==> src/rtl/f_pc_fd_reg.sv <==
// Fetch-stage PC with AdEL detection and the F/D pipeline register.
// Handles stall hold, exception-request redirect/flush and eret delay-slot squash.
module f_pc_fd_reg #(
  parameter logic [31:0] PC_RESET  = 32'h0000_3000,
  parameter logic [31:0] EXC_ENTRY = 32'h0000_4180,
  parameter logic [31:0] IM_BASE   = 32'h0000_3000,
  parameter logic [31:0] IM_LIMIT  = 32'h0000_6FFC
) (
  input  logic        clk,
  input  logic        reset,
  input  logic [31:0] npc,
  input  logic        stall,
  input  logic        req,
  input  logic        eret_flush,
  input  logic        D_is_jump,
  input  logic [31:0] i_inst_rdata,
  output logic [31:0] i_inst_addr,
  output logic [31:0] F_pc,
  output logic [31:0] D_instr,
  output logic [31:0] D_pc,
  output logic [4:0]  D_ExcCode,
  output logic        D_BD
);

  logic        f_adel;
  logic [31:0] f_instr;
  logic [4:0]  f_exc;

  always_comb begin
    f_adel  = (F_pc[1:0] != 2'b00) || (F_pc < IM_BASE) || (F_pc > IM_LIMIT);
    f_instr = f_adel ? '0 : i_inst_rdata;
    f_exc   = f_adel ? 5'd4 : 5'd0;
  end

  assign i_inst_addr = F_pc;

  always_ff @(posedge clk) begin
    if (!reset)
      F_pc <= PC_RESET;
    else if (req)
      F_pc <= EXC_ENTRY;
    else if (!stall)
      F_pc <= npc;
  end

  // Bubbles keep a valid D_pc so CP0 always sees a meaningful macroscopic PC.
  always_ff @(posedge clk) begin
    if (!reset) begin
      D_instr   <= '0;
      D_pc      <= PC_RESET;
      D_ExcCode <= '0;
      D_BD      <= 1'b0;
    end else if (req) begin
      D_instr   <= '0;
      D_pc      <= EXC_ENTRY;
      D_ExcCode <= '0;
      D_BD      <= 1'b0;
    end else if (stall) begin
      D_instr   <= D_instr;
      D_pc      <= D_pc;
      D_ExcCode <= D_ExcCode;
      D_BD      <= D_BD;
    end else if (eret_flush) begin
      D_instr   <= '0;
      D_pc      <= F_pc;
      D_ExcCode <= '0;
      D_BD      <= 1'b0;
    end else begin
      D_instr   <= f_instr;
      D_pc      <= F_pc;
      D_ExcCode <= f_exc;
      D_BD      <= D_is_jump;
    end
  end

endmodule

==> config.mk <==
export PLATFORM = asap7
export DESIGN_NAME = f_pc_fd_reg
export DESIGN_NICKNAME = d
export VERILOG_FILES = /design/src/rtl/f_pc_fd_reg.sv
export SDC_FILE = /design/constraint.sdc
export NUM_CORES = 1
export LEC_CHECK = 0
export BUFFER_PORTS_ARGS = -buffer_cell BUFx2_ASAP7_75t_R
export CAP_MARGIN = 0
export CORE_ASPECT_RATIO = 1.5
export CORE_MARGIN = 1
export CORE_UTILIZATION = 25
export CORNER = WC
export CTS_CLUSTER_DIAMETER = 5
export DETAILED_ROUTE_END_ITERATION = 10
export MAX_ROUTING_LAYER = M5
export PLACE_DENSITY = 0.46
export SLEW_MARGIN = 20
export SYNTH_ARGS = -nofsm -noshare
export SYNTH_HDL_FRONTEND = slang
export SYNTH_SLANG_ARGS = --single-unit
==> constraint.sdc <==
# times in ps, capacitances in fF
create_clock -name clk -period 365 [get_ports clk]
set_input_delay 18.25 -clock clk [delete_from_list [all_inputs] [get_ports clk]]
set_output_delay 18.25 -clock clk [all_outputs]
set_load 2 [all_outputs]
# After elaboration in Yosys (flattened, before gate mapping)
# Cells that the tools add are included.
dict set report classes {
  order_cmp 2
  n_eq_ne 1
  muxes 9
  n_bitwise 1
  reduce_logical 4
}
# operator n
set ops {}
lappend ops {{$mux W32} 2}
lappend ops {{$mux W15} 4}
lappend ops {{$gt A32 B15 Y1 const B} 1}
lappend ops {{$lt A32 B14 Y1 const B} 1}
lappend ops {{$mux W3} 2}
lappend ops {{$logic_or A1 B1 Y1} 2}
lappend ops {{$ne A2 B1 Y1 const B} 1}
lappend ops {{$reduce_bool A2 Y1} 1}
lappend ops {{$reduce_or A2 Y1} 1}
lappend ops {{$mux W1} 1}
lappend ops {{$not A1 Y1} 1}
dict set report word_totals {
  register_bits 102
  input_bits 70
  output_inout_bits 134
  word_cells 24
}

# Depth between registers and ports, before layout
# Gate-level depths: netlist of run 1.
dict set report depth {
  word_depth 5
  depth_mapped 7
  depth_no_buf 4
}

# Worst setup path after synthesis of run 1
# Ideal clock, no wire load.
dict set report synth_path {
  path_kind {register to register}
  start {register F_pc[21]}
  end {register D_instr[10]}
  setup_time_ps 27.3
  arrival_time_ps 357.9
  required_time_ps 337.7
  path_slack_ps -20.2
  stages_incl_launch_ff 7
  path_buffers 2
  period_less_slack_ps 385.2
  cell_sequence {DFFHQNx1 AND4x1 AND5x2 AND4x2 BUFx6f AO32x1 BUFx3}
}
dict set report synth_via {
  elab_chain_cells 5
  word_cells_on_any_way 6
  cone_classes {order compare (2); mux (2); reduce/logical (2)}
}
# element line_no
set synth_lines {}
lappend synth_lines {{start: declaration} 18} ;# output logic [31:0] F_pc,
lappend synth_lines {{start signal: assignment} 43} ;# F_pc <= npc;
lappend synth_lines {{$lt A32 B14 Y1} 30} ;# f_adel = (F_pc[1:0] != 2'b00) || (F_pc < IM_BASE) || (F_pc > IM_LIMIT);
lappend synth_lines {{$logic_or A1 B1 Y1} 30}
lappend synth_lines {{$logic_or A1 B1 Y1 *} 30}
lappend synth_lines {{$mux W32 *} 31} ;# f_instr = f_adel ? '0 : i_inst_rdata;
lappend synth_lines {{$mux W32 *} 63} ;# end else if (eret_flush) begin
lappend synth_lines {{end signal: assignment} 59} ;# D_instr <= D_instr;
lappend synth_lines {{end signal: assignment} 69} ;# D_instr <= f_instr;
lappend synth_lines {{end: declaration} 19} ;# output logic [31:0] D_instr,
# Mark *: on every way between the ends. The rest lies on a longest branch, timed or not.
# A chain may end at the register's enable or synchronous reset.

# Worst setup path after layout of run 1
dict set report layout_path {
  start {register F_pc[0]}
  end {register D_instr[8]}
}
dict set report layout_via {
  elab_chain_cells 5
  word_cells_on_any_way 7
  cone_classes {order compare (2); mux (2); reduce/logical (3)}
}
# element line_no
set layout_lines {}
lappend layout_lines {{$lt A32 B14 Y1 or $reduce_bool A2 Y1 (tied branches)} 30}
lappend layout_lines {{$logic_or A1 B1 Y1} 30}
lappend layout_lines {{$logic_or A1 B1 Y1 *} 30}
lappend layout_lines {{$mux W32 *} 31}
lappend layout_lines {{$mux W32 *} 63}
# Marked as above.

==> qor.txt, run 1 <==
worst reg-to-reg path cell count - 5
global-route wire length before repair - 2594 microns
fin crit period - 363.0 ps
critical path class - reg -> reg
hold depth - 4
Worst path slowest cell - DFFHQNx1
die width - 15.47 microns
most common cell after layout, fill and taps aside - BUFx2
Post-Synthesis Cells - 578
vias per std cell - 5.690
gr usage total - 7.751%
non-filler cells, final - 925
Max clock buf depth - 2
IO buf count - 199
DRT Wirelength - 1696 microns
fill count - 1308
clk slew on worst S/H paths - 44 ps
IO Pins - 204
final setup vio count - 0
TritonCTS clock tree - done
Final Hold Viols - 0
Total Nets Final - 842
post-synth cell types - 24
Root Driver - BUFx4
CP Launch Type - register
Worst Path Buf+Inv - 1
PwrDens - 5915 nW/um^2
sequential area share after synthesis - 42.00%
number of nets with antenna violations after routing - 0
cts bufs inserted - 9
die area - 343.5 sq um
critical path depth - 5
core area - 267.6 sq um
Overflow after GRT - 0
CP required - 441 ps
vias in the first global route - 5132
estimated wirelength of the detail-placed design - 1286 microns
Slew HR - 37.40%
outcome - finished clean
Final period util - 99.44%
Final Max Tran Viols - 0
RSZ-0062 raised after global routing - true
Initial Utilization - 25.43%
crit-path cells - AND4x1 > AND5x1 > AND4x2 > BUFx6f > AO32x1
synthesized area - 68.05 sq um
Antenna diodes - 0
drt wl/cell - 1.834 microns
Hold Crit Class - in -> reg
Lkg Pwr - 1151 nW
DRC viols - 0
fraction of layout cells with a size suffix above 1 - 62.81%
Seq cells post-synth - 98
Initial DRC Count - 110
FMAX - 2755 MHz
DRT Pass-1 Iters - 3
Avg Cell Area, Syn - 0.1177 sq um
yosys warns - 1
Sink Count - 98
largest net degree at the start of global routing - 40
most frequent cells in the layout - BUFx2 (330), DFFHQNx1 (98), INVx1 (69)
placed instance count - 801
P&R area growth vs syn - 28.45%
crit path max fanout - 22
max incr delay on CP - 88 ps
Die Ht - 22.21 microns
Arr. time, crit path - 439 ps
Clock Skew - 6.830 ps
slew at the pin closest to its max-slew limit - 200.3 ps
Placement Cell Area - 77.52 sq um
final instance area - 87.41 sq um
via count - 5263
max-capacitance violation count - 0
Clock Latency Late Sink - 97 ps
Rows - 74
VDD IR-drop max - 1678 uV
crit end category - register
H-tree lvl count - 3
RePlAce Congestion - 0.6150
CP top delay family - simple AND/OR/NAND/NOR gates
Fin Hold WS - 9.722 ps
[final cells by class]
class | instances | area, sq um | area share (%)
Tie cell | 4 | 0.1750 | 0.2002
Tap cell | 148 | 4.316 | 4.937
Clock buffer | 14 | 1.823 | 2.085
Multi-Input combinational cell | 219 | 22.28 | 25.49
Sequential cell | 98 | 28.58 | 32.69
Inverter | 101 | 4.899 | 5.605
Clock inverter | 2 | 0.1750 | 0.2002
Timing Repair Buffer | 339 | 25.17 | 28.79
[power by group]
part	internal, W	total (W)	switching, W
Combinational	0.0000523	0.0000974	0.0000443
Clock	0.0000756	0.000159	0.0000833
Sequential	0.000257	0.000261	0.00000365
Total	0.000385	0.000517	0.000131
[registers in the layout, indices dropped and copies added (netlist names)]
name,flops
D_pc,32
F_pc,32
D_instr,32
D_ExcCode,1
D_BD,1
[metrics by stage]
step / total power [W] / utilization [%] / TNS (ps) / worst slack (ps)
6_report: 0.0005170 / 32.67 / 0 / 2.048
5_1_grt: 0.0005336 / 32.67 / -198.7 / -10.36
4_1_cts: 0.0005211 / 32.56 / -4.389 / -1.841
3_5_place_dp: 0.0003546 / 28.97 / -1.054 / -0.6361
3_3_place_gp: 0.0003544 / 28.97 / 0 / 4.160
2_1_floorplan: 0.0003337 / - / -305.9 / -10.20
[timing repair]
| action | in CTS | in global routing |
|---|---|---|
| setup endpoints to repair | 31 | 32 |
| gates resized for setup | 1 | 0 |
| endpoints found under the hold margin | 66 | 7 |
| hold buffers | 103 | 2 |
| setup buffers | 1 | 2 |
[cells by family after synthesis]
family          after synthesis  synth area share (%)
buf+inv                     260                 25.20
xor+xnor                      1                0.2357
compound gates              109                 18.00
other cells                   1               0.06428
flops                        98                 42.00
simple gates                109                 14.51
[worst reg2reg max path: stages, from the launching register on]
cell and delay (ps):
DFFHQNx1 88, AND4x1 47, AND5x1 58, AND4x2 61, BUFx6f 41, AO32x1 46
[final timing paths]
path | start | endpoint | slack, ps
worst min register to register | D_pc[31]$_SDFFE_PP0N_ | D_pc[31]$_SDFFE_PP0N_ | 101
worst max-delay path | F_pc[0]$_SDFFE_PP0N_ | D_instr[8]$_SDFFE_PP0N_ | 2
worst min-delay path | npc[14] | F_pc[14]$_SDFFE_PN0P_ | 10
worst max register to register | F_pc[0]$_SDFFE_PP0N_ | D_instr[8]$_SDFFE_PP0N_ | 2
[per-layer routing]
layer / wire (microns) / global-route usage, %
M7: 0 / -
M6: 0 / -
M5: 77 / 2.279
M4: 133 / 2.161
M3: 779 / 11.72
M2: 707 / 12.96
[synth_stat cells]
| master | instances | share of area, % |
|---|---|---|
| AND5x2 | 1 | 0.43 |
| AO22x1 | 1 | 0.19 |
| NAND2x1 | 30 | 3.9 |
| INVx2 | 31 | 2.7 |
| INVx1 | 70 | 4.5 |
| BUFx6f | 3 | 0.64 |
| AND3x1 | 33 | 4.2 |
| OA21x2 | 11 | 1.6 |
| DFFHQNx1 | 98 | 42 |
| BUFx3 | 32 | 4.1 |
| OR4x1 | 1 | 0.15 |
| AND5x1 | 1 | 0.17 |
| AO32x1 | 32 | 5.5 |
| BUFx2 | 124 | 13 |
| OA211x2 | 53 | 9.1 |
| AND4x2 | 1 | 0.17 |
| AND4x1 | 4 | 0.60 |
| OR2x2 | 27 | 3.5 |
| XNOR2x2 | 1 | 0.24 |
| TIELOx1 | 1 | 0.064 |
| AO21x1 | 11 | 1.4 |
| OAI21x1 | 1 | 0.17 |
| NOR2x1 | 4 | 0.51 |
| AND2x2 | 7 | 0.90 |
Power figures use the tool's default switching activity.
==> run 2: changes to the inputs <==
--- a/config.mk
+++ b/config.mk
@@ -7,6 +7,8 @@
 export LEC_CHECK = 0
 export BUFFER_PORTS_ARGS = -buffer_cell BUFx2_ASAP7_75t_R
 export CAP_MARGIN = 0
+export CELL_PAD_IN_SITES_DETAIL_PLACEMENT = 0
+export CELL_PAD_IN_SITES_GLOBAL_PLACEMENT = 2
 export CORE_ASPECT_RATIO = 1.5
 export CORE_MARGIN = 1
 export CORE_UTILIZATION = 25
@@ -14,7 +16,7 @@
 export CTS_CLUSTER_DIAMETER = 5
 export DETAILED_ROUTE_END_ITERATION = 10
 export MAX_ROUTING_LAYER = M5
-export PLACE_DENSITY = 0.46
+export PLACE_DENSITY = 0.68
 export SLEW_MARGIN = 20
 export SYNTH_ARGS = -nofsm -noshare
 export SYNTH_HDL_FRONTEND = slang
==> constraint.sdc (replaced) <==
# times in ps, capacitances in fF
create_clock -name clk -period 450 [get_ports clk]
set_input_delay 22.5 -clock clk [delete_from_list [all_inputs] [get_ports clk]]
set_output_delay 22.5 -clock clk [all_outputs]
set_load 2 [all_outputs]
==> run 2 against run 1 <==
Effect of this change: clock skew rose by 0.15 ps; sequential power fell by 19%; count of clock-buffer cells in the layout is 1 higher; combinational power decreased by 21%; via count fell by 0.40%; sequential share of layout area increased by 0.53 points; worst setup slack improved by 33 ps; global-route usage is 0.13 points higher; maximum frequency fell by 13%; non-clock buffer count fell by 23; first-iteration DRC count shrank 43%.
==> qor.txt, run 2 (synthesized netlist as in run 1, its figures left out) <==
outcome - finished clean
most frequent cells in the layout - BUFx2 (313), DFFHQNx1 (98), INVx1 (69)
Sink Count - 98
FMAX - 2408 MHz
die width - 15.47 microns
IO Pins - 204
PwrDens - 5096 nW/um^2
P&R area growth vs syn - 26.40%
core area - 267.6 sq um
Total Nets Final - 820
Final period util - 92.28%
RSZ-0062 raised after global routing - false
Initial DRC Count - 63
Die Ht - 22.21 microns
Root Driver - BUFx4
estimated wirelength of the detail-placed design - 1287 microns
Clock Skew - 6.977 ps
Antenna diodes - 0
fraction of layout cells with a size suffix above 1 - 61.72%
global-route wire length before repair - 2619 microns
DRT Wirelength - 1755 microns
DRC viols - 0
die area - 343.5 sq um
RePlAce Congestion - 0.5988
drt wl/cell - 1.944 microns
CP Launch Point - F_pc[20]$_SDFFE_PP0N_
crit end category - register
top flop regs - D_instr: 32 flops, D_pc: 32 flops, F_pc: 32 flops
cts bufs inserted - 9
Arr. time, crit path - 490 ps
clk slew on worst S/H paths - 45 ps
gr usage total - 7.877%
CP Launch Type - register
TritonCTS clock tree - done
Initial Utilization - 25.43%
Clock Latency Late Sink - 98 ps
slew at the pin closest to its max-slew limit - 199.8 ps
final setup vio count - 0
Final Hold Viols - 0
max-capacitance violation count - 0
CP required - 525 ps
critical path class - reg -> reg
Overflow after GRT - 0
Max clock buf depth - 2
worst reg-to-reg path cell count - 4
DRT Pass-1 Iters - 5
Final Max Tran Viols - 0
vias in the first global route - 5152
Lkg Pwr - 1122 nW
Reg2Reg Capture Point - D_instr[7]$_SDFFE_PP0N_
largest net degree at the start of global routing - 59
most common cell after layout, fill and taps aside - BUFx2
critical path endpoint - D_instr[7]$_SDFFE_PP0N_
VDD IR-drop max - 1565 uV
H-tree lvl count - 3
Rows - 74
Slew HR - 37.57%
vias per std cell - 5.805
fill count - 1265
number of nets with antenna violations after routing - 0
overall power - 0.0004383 W
setup_tns - 0 ps
FF-to-FF Start - F_pc[20]$_SDFFE_PP0N_
Hold Crit Class - in -> reg
crit path max fanout - 16
fin crit period - 415.3 ps
via count - 5242
worst reg-to-reg setup slack - 35 ps
IO buf count - 199
-- run 2: how the worst min path moves through the flow --
stage | from | to | cells past startpoint
2_1_floorplan | eret_flush | D_ExcCode[2]$_SDFFE_PP0N_ | 3
3_3_place_gp | i_inst_rdata[7] | D_instr[7]$_SDFFE_PP0N_ | 3
3_5_place_dp | i_inst_rdata[23] | D_instr[23]$_SDFFE_PP0N_ | 3
4_1_cts | D_is_jump | D_BD$_SDFFE_PP0N_ | 4
5_1_grt | npc[8] | F_pc[8]$_SDFFE_PN0P_ | 4
6_report | npc[12] | F_pc[12]$_SDFFE_PN1P_ | 4
-- run 2: area by class of cell --
cell class                 instances  area, sq um  share of cell area (%)
inverter                         101        4.899                   5.696
tie                                4       0.1750                  0.2034
tap                              148        4.316                   5.018
timing repair buffer             316        23.23                   27.00
sequential                        98        28.58                   33.23
clock buffer                      15        2.347                   2.729
multi-input combinational        220        22.39                   26.04
clock inverter                     1      0.07290                 0.08476
-- run 2: metrics by stage --
| stage | worst slack (ps) | cell area (sq um) | hold slack (ps) | utilization, % | std cells |
|---|---|---|---|---|---|
| floorplan | 64.84 | 68.18 | 48.66 | - | 581 |
| global placement | 21.44 | 75.67 | 80.05 | 28.28 | 779 |
| detailed placement | 16.90 | 75.67 | 80.13 | 28.28 | 779 |
| CTS | 9.212 | 85.45 | 0.3925 | 31.94 | 896 |
| global route | 22.25 | 86.01 | 0.7930 | 32.14 | 903 |
| finish | 34.73 | 86.01 | 8.863 | 32.14 | 903 |
-- run 2: critical path, stage by stage, from the launching register on --
cell and delay [ps]:
DFFHQNx1 98, AND4x1 53, AND5x1 79, AND4x2 97
AO32x1 59
-- run 2: what timing repair did --
action                                 4_1_cts  5_1_grt
setup endpoints to repair                    0       32
gates resized for setup                      0        1
endpoints found under the hold margin       68        6
hold buffers                               101        6
setup buffers                                0        0
-- run 2: power by group --
group          switching, W  internal, W
registers        0.00000358     0.000208
logic             0.0000356    0.0000406
clock network     0.0000675    0.0000817
total              0.000107     0.000331
-- run 2: layer usage --
metal | up-vias | global-route usage, % | wire (microns)
M5 | 0 | 2.362 | 93
M6 | 0 | - | 0
M2 | 2736 | 12.51 | 697
M1 | 2097 | - | -
M4 | 79 | 2.761 | 162
M7 | - | - | 0
M3 | 330 | 12.00 | 801
